===== src/rtl/aes_block_scheduler.sv =====
// rtl/aes_block_scheduler.sv - AES block/key sequencing controller (optional irq via AES_SCHED_IRQ_EN)
// Round-robin issue of buffered blocks to one AES core, key-expansion sequencing, per-slot result flags.
module aes_block_scheduler #(
  parameter int  NUM_SLOTS    = 4,
  parameter int  CORE_TIMEOUT = 64,
  localparam int SEL_W        = $clog2(NUM_SLOTS)
) (
  input  logic                 HCLK,
  input  logic                 HRESETn,
  input  logic                 key_loaded,
  input  logic                 mode_enc_wr,
  input  logic                 mode_dec_wr,
  input  logic [NUM_SLOTS-1:0] in_wr,
  input  logic [NUM_SLOTS-1:0] out_rd,
  input  logic                 keyexp_done,
  input  logic                 core_done,
  output logic                 keyexp_start,
  output logic                 core_start,
  output logic [SEL_W-1:0]     core_sel,
  output logic                 core_decrypt,
  output logic                 out_wr,
  output logic [NUM_SLOTS-1:0] out_valid,
  output logic                 key_ready,
  output logic                 busy,
  output logic                 err_timeout
`ifdef AES_SCHED_IRQ_EN
  ,
  output logic                 irq
`endif
);

  localparam int CNT_W = $clog2(CORE_TIMEOUT + 1);

  typedef enum logic [2:0] {IDLE, KEY_START, KEY_WAIT, ISSUE, CORE_WAIT} state_t;

  state_t               state, state_n;
  logic [NUM_SLOTS-1:0] pend, pend_n, out_valid_n, elig, sel_mask;
  logic [SEL_W-1:0]     ptr, pick;
  logic [CNT_W-1:0]     tcnt;
  logic                 mode, key_req, tmo;
  logic                 do_issue, clr_pend, restore, key_done, tmo_set;

  assign elig     = pend & ~out_valid & {NUM_SLOTS{key_ready}};
  assign sel_mask = {{(NUM_SLOTS-1){1'b0}}, 1'b1} << core_sel;
  assign tmo      = (tcnt == CNT_W'(CORE_TIMEOUT - 1));
  assign busy     = (state != IDLE);

  // Descending scan so the slot closest to ptr (lowest offset) wins.
  always_comb begin
    pick = ptr;
    for (int k = NUM_SLOTS - 1; k >= 0; k--) begin
      if (elig[ptr + SEL_W'(k)]) pick = ptr + SEL_W'(k);
    end
  end

  always_comb begin
    state_n      = state;
    keyexp_start = 1'b0;
    core_start   = 1'b0;
    out_wr       = 1'b0;
    do_issue     = 1'b0;
    clr_pend     = 1'b0;
    restore      = 1'b0;
    key_done     = 1'b0;
    tmo_set      = 1'b0;
    case (state)
      IDLE: begin
        if (key_loaded) begin
          state_n = KEY_START;
        end else if (|elig) begin
          state_n  = ISSUE;
          do_issue = 1'b1;
        end
      end
      KEY_START: begin
        keyexp_start = 1'b1;
        state_n      = KEY_WAIT;
      end
      KEY_WAIT: begin
        if (key_loaded) begin
          state_n = KEY_START;
        end else if (keyexp_done) begin
          key_done = 1'b1;
          state_n  = IDLE;
        end else if (tmo) begin
          tmo_set = 1'b1;
          state_n = IDLE;
        end
      end
      ISSUE: begin
        core_start = 1'b1;
        clr_pend   = 1'b1;
        state_n    = CORE_WAIT;
      end
      CORE_WAIT: begin
        if (core_done || tmo) begin
          tmo_set = !core_done;
          // A new key invalidates the in-flight result: drop it and re-run the block later.
          if (key_req || key_loaded) begin
            restore = 1'b1;
            state_n = KEY_START;
          end else begin
            out_wr  = core_done;
            state_n = IDLE;
          end
        end
      end
      default: state_n = IDLE;
    endcase
  end

  assign pend_n      = (pend & ~(clr_pend ? sel_mask : '0)) | in_wr | (restore ? sel_mask : '0);
  assign out_valid_n = (out_valid & ~out_rd) | (out_wr ? sel_mask : '0);

  always_ff @(posedge HCLK or negedge HRESETn) begin
    if (!HRESETn) begin
      state <= IDLE;
    end else begin
      state <= state_n;
    end
  end

  always_ff @(posedge HCLK or negedge HRESETn) begin
    if (!HRESETn) begin
      pend         <= '0;
      ptr          <= '0;
      mode         <= 1'b0;
      core_sel     <= '0;
      core_decrypt <= 1'b0;
      out_valid    <= '0;
      key_ready    <= 1'b0;
      err_timeout  <= 1'b0;
      key_req      <= 1'b0;
      tcnt         <= '0;
    end else begin
      pend      <= pend_n;
      out_valid <= out_valid_n;
      if (mode_dec_wr) mode <= 1'b1;
      else if (mode_enc_wr) mode <= 1'b0;
      if (do_issue) begin
        core_sel     <= pick;
        core_decrypt <= mode;
        ptr          <= pick + SEL_W'(1);
      end
      if (key_loaded || state == KEY_START) key_ready <= 1'b0;
      else if (key_done) key_ready <= 1'b1;
      if (tmo_set) err_timeout <= 1'b1;
      else if (key_loaded || state == KEY_START) err_timeout <= 1'b0;
      if (state_n == KEY_START) key_req <= 1'b0;
      else if (key_loaded && (state == ISSUE || state == CORE_WAIT)) key_req <= 1'b1;
      if (state != KEY_WAIT && state != CORE_WAIT) tcnt <= '0;
      else if (tcnt != CNT_W'(CORE_TIMEOUT)) tcnt <= tcnt + CNT_W'(1);
    end
  end

`ifdef AES_SCHED_IRQ_EN
  always_ff @(posedge HCLK or negedge HRESETn) begin
    if (!HRESETn) begin
      irq <= 1'b0;
    end else if (((&out_valid_n) && !(&out_valid)) || (tmo_set && !err_timeout)) begin
      irq <= 1'b1;
    end else if ((|out_rd) || key_loaded) begin
      irq <= 1'b0;
    end
  end
`endif

endmodule

===== config.mk =====
export PLATFORM = asap7
export DESIGN_NAME = aes_block_scheduler
export DESIGN_NICKNAME = d
export VERILOG_FILES = /design/src/rtl/aes_block_scheduler.sv
export SDC_FILE = /design/constraint.sdc
export NUM_CORES = 1
export LEC_CHECK = 0
export ABC_AREA = 1
export ABC_CLOCK_PERIOD_IN_PS = 283
export BUFFER_PORTS_ARGS = -buffer_cell BUFx2_ASAP7_75t_R
export CAP_MARGIN = 25
export CORE_MARGIN = 1
export CORE_UTILIZATION = 50
export CORNER = BC
export CTS_CLUSTER_DIAMETER = 40
export DETAILED_ROUTE_END_ITERATION = 8
export GPL_ROUTABILITY_DRIVEN = 0
export PLACE_DENSITY = 0.72
export SYNTH_ARGS = -nofsm -noshare
export SYNTH_HDL_FRONTEND = slang
export SYNTH_SLANG_ARGS = --single-unit

===== constraint.sdc =====
# times in ps, capacitances in fF
create_clock -name HCLK -period 283 [get_ports HCLK]
set_input_delay 28.3 -clock HCLK [delete_from_list [all_inputs] [get_ports HCLK]]
set_output_delay 28.3 -clock HCLK [all_outputs]
set_load 1 [all_outputs]

==> summary.md, run 1 <==
| Metric | Value |
|---|---|
| Gr ovfl total | 0 |
| Hold Startpoint | out_rd[3] |
| Ant. Diodes | 0 |
| Core Region | 54.72 µm² |
| WP data required | 311 ps |
| Drt pass-1 iters | 3 |
| Via Count | 2023 |
| Clock power share | 8.4% |
| Most common cell after layout, fill and taps aside | INVx1 |
| Cells on worst reg2reg path | 10 |
| Final Core Density | 60.19% |
| Outcome | finished, final reports clean |
| Root buffer cell | BUFx2 |
| Post-CTS resize count | 0 |
| Stages on worst setup path | 10 |
| Rel. slew slack | 71.66% |
| Clk slew on worst S/H paths | 32 ps |
| TritonCTS clock tree | done |
| Mapped Avg Cell Area | between 0.1 and 0.15 µm² |
| Crit path launch type | flop |
| Die height | 9.542 µm |
| I/O pin total | 28 |
| Nets@finish | around 290 |
| Num CTS Buffers | 3 |
| Clk_skew | 3.540 ps |
| Net Sw Frac | 51.73% |
| Final Setup Violations | 0 |
| WL final | around 480 µm |
| H-tree Lvls | 1 |
| Post-DP HPWL | 408.6 µm |
| DIE AREA | 91.05 µm² |
| Leak | 16.36 nW |
| Crit end category | flop |
| Setup TNS | 0 ps |
| Register area share after synthesis | 35.98% |
| Post-Syn Area | 28.45 µm² |
| # hold bufs at CTS | 6 |
| Slowest-stage cell, CP | DFFASRHQNx1 |
| Fmax | ~4000 MHz |
| TritonCTS sink count | 27 |
| RSZ-0062 raised after global routing | false |
| Number of global-route vias before repair | 1967 |
| Synthesized instance count | 221 |
| Power per cell area | 21840 mW/mm² |
| R2R Path Start | ptr[0] |
| Row count | 27 |
| Delay-heaviest family, CP | flip-flops |
| R2R Path End | core_sel[0] |
| Most frequent cells in the layout | INVx1 (40), BUFx2 (37), DFFASRHQNx1 (27), TIEHIx1 (27), NAND2x1 (24) |
| Remaining antenna violation count | 0 |
| Max-slew violations | 0 |
| Yosys warns | 1 |
| Peak supply drop | a little over 4000 µV |
| Share of layout cells above drive strength 1 | 22.66% |
| Area of the multi-input gates | around 15 µm² |
| Flop pwr share | 27.8% |
| Worst-Skew Late Latency | 37 ps |
| WP data arrival | approximately 280 ps |
| Slew of the pin with the lowest slew margin | 90.69 ps |
| Initial Util | 51.99% |
| Final period util | 87.81% |
| DRC viols | 0 |
| Critical path buffer and inverter count | 2 |
| Yosys reg bits | 27 |
| CP peak stage delay | 80 ps |
| WHS Endpoint | out_valid[3] |
| Total GRT Usage | 7.110% |
| CP Class | flop to flop |
| Sw Pwr | 0.3721 mW |
| # Post-CTS Setup Buffers | 0 |
| First-pass GRT wire length | roughly 830 µm |
| Drt initial violations | 21 |
| Combinational fraction of design power | 63.8% |
| Max Fanout on Critical Path | 7 |
| R2R Setup Slk | ~35 ps |
| Fin crit period | 248.5 ps |
| Routed WL per cell | 1.458 µm |
| Crit-path cells | XNOR2x1, INVx4, AOI21x1, INVx2, NAND2x1, AOI21x1, OAI21x1, NAND2x2, NAND2x2, AND2x4 |
| Largest net degree at the start of global routing | 28 |
| Max-cap viol count | 0 |
| Netlist cell types | 27 |
| Via/cell ratio | approximately 6.1 |
| WHS Path Cells | 3 |
| Clk buf depth | 2 |
| Die X | 9.542 µm |
| P&R area growth vs syn | 15.78% |
| Number of fill cells | 324 |
| Final Hold Fails | 0 |
| Pint | roughly 0.35 mW |
| Min-delay worst type | input pin to flop |
| Buffers on Ports | 27 |
| FF/Latch Area | around 10 µm² |
## synth_stat cells
| cell type | n | share of area [%] |
|---|---|---|
| INVx4 | 1 | 0.31 |
| NOR2x1 | 19 | 5.8 |
| DFFASRHQNx1 | 27 | 36 |
| BUFx2 | 5 | 1.3 |
| INVx1 | 40 | 6.2 |
| NAND2x1 | 24 | 7.4 |
| XNOR2x1 | 1 | 0.62 |
| NOR3x1 | 2 | 1.1 |
| NAND2x2 | 3 | 1.5 |
| AND2x4 | 2 | 1.0 |
| AND4x1 | 1 | 0.36 |
| BUFx12f | 2 | 1.8 |
| AND3x1 | 12 | 3.7 |
| INVx6 | 1 | 0.41 |
| BUFx6f | 2 | 1.0 |
| INVx2 | 2 | 0.41 |
| NAND3x1 | 5 | 2.8 |
| AOI21x1 | 17 | 7.0 |
| OAI21x1 | 18 | 7.4 |
| AND2x2 | 2 | 0.62 |
| NOR2x2 | 5 | 2.6 |
| OR5x1 | 1 | 0.41 |
| OA21x2 | 7 | 2.5 |
| AO32x1 | 5 | 2.1 |
| AO21x1 | 13 | 4.0 |
| AOI22x1 | 3 | 1.5 |
| TIEHIx1 | 1 | 0.15 |
## through the flow
| stage | setup slack [ps] | instance area, µm² | instances | hold slack [ps] | power, mW |
|---|---|---|---|---|---|
| 2_1_floorplan | 66.65 | 29.58 | 247 | 11.40 | 0.6235 |
| 5_1_grt | 24.17 | 32.94 | 332 | 1.505 | 0.7500 |
| 3_3_place_gp | 40.16 | 32.21 | 322 | 41.39 | 0.6587 |
| 4_1_cts | 34.56 | 32.94 | 332 | 1.450 | 0.7233 |
| 6_report | 34.51 | 32.94 | 332 | 2.538 | 0.7192 |
| 3_5_place_dp | 36.73 | 32.21 | 322 | 41.88 | 0.6623 |
## kinds of logic after synthesis
logic type             count (synthesis)  share of synthesized area [%]
flip-flops                            27                          35.98
other                                  1                         0.1538
XOR/XNOR                               1                         0.6151
AO/OA/AOI/OAI                         63                          24.45
buffers and inverters                 53                          11.43
AND/OR/NAND/NOR                       76                          27.37
## power groups by stage
stage / Sequential [mW] / Clock, mW / Combinational, mW
3_3_place_gp: 0.204 / 0 / 0.455
5_1_grt: 0.203 / 0.0647 / 0.482
6_report: 0.200 / 0.0606 / 0.459
3_5_place_dp: 0.205 / 0 / 0.458
4_1_cts: 0.201 / 0.0620 / 0.461
2_1_floorplan: 0.186 / 0 / 0.437
## how the worst max path moves through the flow
stage / from / end
after detailed placement: ptr[0] / core_sel[0]
after floorplan: ptr[0] / core_sel[0]
after global placement: ptr[0] / core_sel[0]
after global routing: ptr[0] / core_sel[0]
final: ptr[0] / core_sel[0]
after CTS: ptr[0] / core_sel[0]
## final cells by class
| class | count | area share (%) |
|---|---|---|
| clock buffers | 4 | 0.8853 |
| well taps | 54 | 4.781 |
| multi-input cells | 140 | 45.29 |
| inverters | 44 | 6.286 |
| tie cells | 27 | 3.586 |
| flip-flops and latches | 27 | 31.08 |
| repair buffers | 36 | 8.101 |
## metal layers
metal	track usage, %	up-vias	routed length [µm]	share of wire [%]
M3	15.31	102	249	51
M5	2.399	0	22	4.5
M7	0	-	0	0
M2	14.96	1100	172	36
M6	0	0	0	0
M4	1.746	28	40	8.3
M1	-	793	-	-
## tightest hold or removal path, delay by kind of cell
family / cells / cell delay, ps
buffers and inverters: 2 / 14
AOI/OAI and AO/OA: 1 / 13
## sequential cells by signal, indices dropped and copies added, names as in the netlist
| name | count |
|---|---|
| core_decrypt | 1 |
| err_timeout | 1 |
| mode | 1 |
| ptr | 2 |
| state | 3 |
| pend | 4 |
| core_sel | 2 |
| key_ready | 1 |
| key_req | 1 |
| out_valid | 4 |
| tcnt | 7 |
Note: power is estimated with default switching activity, not from simulation.
==> inputs of run 2 (changes only) <==
--- a/config.mk
+++ b/config.mk
@@ -18,2 +18,3 @@
 export PLACE_DENSITY = 0.72
+export RECOVER_POWER = 25
 export SYNTH_ARGS = -nofsm -noshare
==> constraint.sdc (replaced) <==
# times in ps, capacitances in fF
create_clock -name HCLK -period 283 [get_ports HCLK]
set_input_delay 42.45 -clock HCLK [delete_from_list [all_inputs] [get_ports HCLK]]
set_output_delay 42.45 -clock HCLK [all_outputs]
set_load 1 [all_outputs]
==> summary.md, run 2 (same netlist as run 1, synthesis figures left out) <==
| Metric | Value |
|---|---|
| Outcome | finished, final reports clean |
| Routed WL per cell | 1.494 µm |
| TritonCTS clock tree | done |
| Fin crit period | 248.5 ps |
| Rel. slew slack | 71.96% |
| Drt initial violations | 65 |
| Cells on worst reg2reg path | 10 |
| P&R area growth vs syn | 14.25% |
| R2R Setup Slk | 34 ps |
| Max-cap viol count | 0 |
| Peak supply drop | a little over 4000 µV |
| Area of the multi-input gates | 14.92 µm² |
| # hold bufs at CTS | 0 |
| Largest reg by FF count | tcnt |
| Largest net degree at the start of global routing | 28 |
| R2R Path End | core_sel[0] |
| CP Class | flop to flop |
| Power per cell area | 22110 mW/mm² |
| Pre-CTS setup slack | 36.73 ps |
| Number of fill cells | 323 |
| Leak | 16.10 nW |
| Hold Startpoint | mode_dec_wr |
| Worst-Skew Late Latency | 38 ps |
| Buffers on Ports | 27 |
| Gr ovfl total | 0 |
| Number of global-route vias before repair | 1942 |
| Crit-path cells | XNOR2x1, INVx4, AOI21x1, INVx2, NAND2x1, AOI21x1, OAI21x1, NAND2x2, NAND2x2, AND2x4 |
| TritonCTS sink count | 27 |
| Final Worst Setup Slack | 34.47 ps |
| Clk_skew | 3.952 ps |
| WHS Endpoint | mode |
| Die height | 9.542 µm |
| Design Area, Final | 32.50 µm² |
| Drt pass-1 iters | 3 |
| RSZ-0062 raised after global routing | false |
| Total power | 0.7185 mW |
| Clk buf depth | 2 |
| Post-DP HPWL | around 400 µm |
| Final Setup Violations | 0 |
| WHS Path Cells | 2 |
| WL final | 487 µm |
| R2R Path Start | ptr[0] |
| Initial Util | 51.99% |
| Root buffer cell | BUFx2 |
| Via/cell ratio | 6.095 |
| Final Core Density | 59.39% |
| Core Region | roughly 55 µm² |
| CP peak stage delay | between 70 and 80 ps |
| Max Fanout on Critical Path | 7 |
| FF/Latch Area | around 10 µm² |
| Min-delay worst type | input pin to flop |
| H-tree Lvls | 1 |
| Num CTS Buffers | 3 |
| Crit end category | flop |
| Total GRT Usage | approximately 7.1% |
| Post-CTS resize count | 0 |
| WP data required | 311 ps |
| Nets@finish | 288 |
| Final period util | around 88% |
| # Post-CTS Setup Buffers | 0 |
| Most frequent cells in the layout | INVx1 (40), BUFx2 (31), DFFASRHQNx1 (27), TIEHIx1 (27), NAND2x1 (24) |
| Most common cell after layout, fill and taps aside | INVx1 |
| Crit path launch type | flop |
| Slew of the pin with the lowest slew margin | around 90 ps |
| Via Count | 1987 |
| DIE AREA | 91.05 µm² |
| Fmax | 4024 MHz |
| Remaining antenna violation count | 0 |
| Biggest regs | tcnt (7), out_valid (4), pend (4) |
| Setup TNS | 0 ps |
| DRC viols | 0 |
| WP data arrival | 277 ps |
| First-pass GRT wire length | 827 µm |
| Number of flip-flops in the largest register | 7 |
| Die X | 9.542 µm |
| Share of layout cells above drive strength 1 | about a fifth |
| Ant. Diodes | 0 |
| Final Hold Fails | 0 |
| Max-slew violations | 0 |
| Row count | 27 |
| I/O pin total | 28 |
| Post-placement cell area | 32.21 µm² |
| Slowest-stage cell, CP | DFFASRHQNx1 |
| Clk slew on worst S/H paths | 32 ps |
run 2: worst max path at each step:
stage,start,end,slack (ps),cells after the start
after floorplan,ptr[0],core_sel[0],67,11
after global placement,ptr[0],core_sel[0],40,10
after detailed placement,ptr[0],core_sel[0],37,10
after CTS,ptr[0],core_sel[0],35,10
after global routing,ptr[0],core_sel[0],24,10
final,ptr[0],core_sel[0],34,10
run 2: routing by layer:
| metal | track usage (%) | routed length, µm |
|---|---|---|
| M2 | 14.89 | 175 |
| M5 | 2.495 | 22 |
| M7 | 0 | 0 |
| M3 | 15.35 | 251 |
| M6 | 0 | 0 |
| M4 | 1.791 | 37 |
run 2: area by class of cell:
class / count / share of cell area, %
clock buffer: 4 / 0.8973
timing repair buffer: 30 / 6.864
inverter: 44 / 6.371
multi-input combinational: 140 / 45.89
tap: 54 / 4.845
sequential: 27 / 31.49
tie: 27 / 3.634
run 2: stage by stage:
step	hold WS [ps]	cells
finish	12.55	326
global route	10.23	326
floorplan	25.55	247
global placement	41.74	322
CTS	12.26	326
detailed placement	42.16	322
run 2: critical path: cells and delay by family, from the launching register on:
family / cells / cell delay (ps)
AO/OA/AOI/OAI: 3 / 49
flip-flops: 1 / 80
XOR/XNOR: 1 / 39
AND/OR/NAND/NOR: 4 / 46
buffers and inverters: 2 / 23
run 2: report_power, final:
group / internal (mW) / switching, mW / leakage [nW]
Clock: 0.0191 / 0.0421 / 0.174
Combinational: 0.172 / 0.285 / 12.9
Sequential: 0.155 / 0.0457 / 2.99
Total: 0.346 / 0.373 / 16.1
==> inputs of run 3 (changes only) <==
Settings changed: ABC_AREA 1 to unset, CTS_CLUSTER_DIAMETER 40 to 15, PLACE_DENSITY 0.72 to 0.73.
==> summary.md, run 3 <==
| Metric | Value |
|---|---|
| M4 wire len | 43 µm |
| Via/cell ratio | 6.450 |
| Crit path launch type | flop |
| Number of flip-flops in the largest register | 7 |
| Drt initial violations | 44 |
| Power per cell area | 18810 mW/mm² |
| Post-Syn Area | 22.34 µm² |
| Ant. Diodes | 0 |
| Slew of the pin with the lowest slew margin | slightly below 90 ps |
| Routed length on M2 | 162 µm |
| Final Setup Violations | 0 |
| CP peak stage delay | 60 ps |
| Post-synthesis async set-or-reset flop share | 100.0% |
| Largest net degree at the start of global routing | 28 |
| Yosys warns | 1 |
| TritonCTS clock tree | done |
| Cells on worst reg2reg path | 5 |
| Root buffer cell | BUFx2 |
| Row count | 24 |
| Num CTS Buffers | 3 |
| WP data required | 241 ps |
| RSZ-0062 raised after global routing | false |
| # hold bufs at CTS | 0 |
| WP data arrival | 187 ps |
| DIE AREA | about 75 µm² |
| Synth area leader | DFFASRHQNx1 |
| Final Hold Fails | 0 |
| Fin crit period | 229.2 ps |
| Min-delay worst type | input pin to asynchronous set/reset pin |
| Max-cap viol count | 0 |
| Clk_skew | 5.199 ps |
| Total GRT Usage | 7.256% |
| TritonCTS sink count | 27 |
| Peak supply drop | between 3000 and 4000 µV |
| I/O pin total | 28 |
| Slowest-stage cell, CP | DFFASRHQNx1 |
| Nets@finish | 230 |
| Critical path buffer and inverter count | 2 |
| Die height | 8.683 µm |
| Netlist cell types | 35 |
| Routed WL per cell | 1.687 µm |
| Mapped Avg Cell Area | between 0.1 and 0.15 µm² |
| Most frequent cells in the layout | BUFx2 (31), INVx1 (29), DFFASRHQNx1 (27), TIEHIx1 (27), AND2x2 (11) |
| Clk slew on worst S/H paths | 33 ps |
| Most numerous cell in the Yosys netlist | INVx1 |
| WL final | 442 µm |
| Top cell type's share of synthesized area | 45.82% |
| Outcome | finished, final reports clean |
| DR WL M3 | 212 µm |
| Buffers on Ports | 27 |
| DRC viols | 0 |
| Max Fanout on Critical Path | 7 |
| Setup TNS | 0 ps |
| Gr ovfl total | 0 |
| Crit end category | output port |
| Worst-Skew Late Latency | ~38 ps |
| Synthesized instance count | between 150 and 200 |
| Commonest cells in the netlist | INVx1 (29), DFFASRHQNx1 (27), AND2x2 (11) |
| Number of global-route vias before repair | 1535 |
| # Post-CTS Setup Buffers | 0 |
| Max-slew violations | 0 |
| R2R Setup Slk | 82 ps |
| Most common cell after layout, fill and taps aside | BUFx2 |
| Core Region | 43.04 µm² |
| Delay-heaviest family, CP | flip-flops |
| Die X | approximately 8.7 µm |
| Clk buf depth | 2 |
| Remaining antenna violation count | 0 |
| Fmax | 4363 MHz |
| H-tree Lvls | 1 |
| Cell count after placement | approximately 260 |
| Rel. slew slack | 72.36% |
| First-pass GRT wire length | 706 µm |
| Initial Util | 51.90% |
| Post-DP HPWL | 359.8 µm |
| Largest reg by FF count | tcnt |
| Leak | 13.11 nW |
| Drt pass-1 iters | 4 |
| Yosys reg bits | 27 |
| Ys flop type | DFFASRHQNx1 |
| Biggest regs | tcnt (7), out_valid (4), pend (4) |
| Stages on worst setup path | 3 |
| Final period util | 80.98% |
| Via Count | 1690 |
| CP Class | flop to output port |
| Synth top area cells | DFFASRHQNx1 (46%), INVx1 (5.7%), AND2x2 (4.3%), NAND2x1 (3.9%), OA21x2 (3.2%) |
| Register area share after synthesis | about 46% |
| Non-Filler Instances | 262 |
| Share of layout cells above drive strength 1 | 32.71% |
| Post-CTS resize count | 0 |
| P&R area growth vs syn | 20.82% |
| Crit-path cells | INVx1, AND3x1, BUFx2 |
run 3: cell types whose count changed in the layout (fill, tap and decap cells not counted), moves of 5 or more:
cell / delta
AO21x1: -5
AND2x2: +9
OR3x1: +8
NOR2x1: -16
OAI21x1: -16
NAND3x1: -5
NAND2x1: -14
AOI21x1: -14
INVx1: -11
run 3: cell families (layout without fill, tap and decap cells):
family                    Yosys count  in the layout  synth area share (%)
buffers and inverters              32             61                 6.593
AOI/OAI and AO/OA                  40             40                 21.02
DFF                                27             27                 45.82
and+or+nand+nor                    56             56                 24.15
xor gates and xnor gates            3              3                 2.219
other                               1             27                0.1958
run 3: where the power goes:
group | internal (mW) | leakage (nW) | switching (mW)
Sequential | 0.154 | 2.97 | 0.0384
Combinational | 0.125 | 9.96 | 0.130
Clock | 0.0191 | 0.174 | 0.0409
Total | 0.299 | 13.1 | 0.209
run 3: final cells by class:
| class | instances | area (µm²) |
|---|---|---|
| flip-flops and latches | 27 | 10.24 |
| well taps | 48 | 1.400 |
| multi-input cells | 99 | 10.59 |
| fillers | 243 | 16.05 |
| clock buffers | 4 | 0.2916 |
| inverters | 30 | 1.327 |
| repair buffers | 27 | 1.968 |
| tie cells | 27 | 1.181 |
run 3: routing by layer:
metal | up-vias | share of wire [%] | global-route usage (%)
M1 | 634 | - | -
M2 | 903 | 37 | 16.56
M3 | 125 | 48 | 14.10
M4 | 28 | 9.7 | 1.999
M5 | 0 | 5.2 | 2.885
M6 | 0 | 0 | 0
M7 | - | 0 | 0
run 3: worst paths after layout:
kind | from | end
worst max register to register | tcnt[0] | pend[1]
worst max-delay path | state[0] | core_start
min in group HCLK | mode_dec_wr | mode
worst min register to register | ptr[0] | ptr[0]
worst min-delay path | HRESETn | state[2]
max in group asynchronous | HRESETn | tcnt[6]
run 3: per-stage QoR:
stage               hold WS [ps]  util, %  area, µm²  setup WS (ps)  total power, mW
global route               11.40    62.70      26.99          48.59           0.5250
finish                     12.23    62.70      26.99          53.82           0.5076
detailed placement         42.51    62.03      26.70          87.21           0.4498
floorplan                  25.55        -      23.47          96.03           0.3974
global placement           41.64    62.03      26.70          91.05           0.4462
CTS                        12.88    62.70      26.99          55.98           0.5085
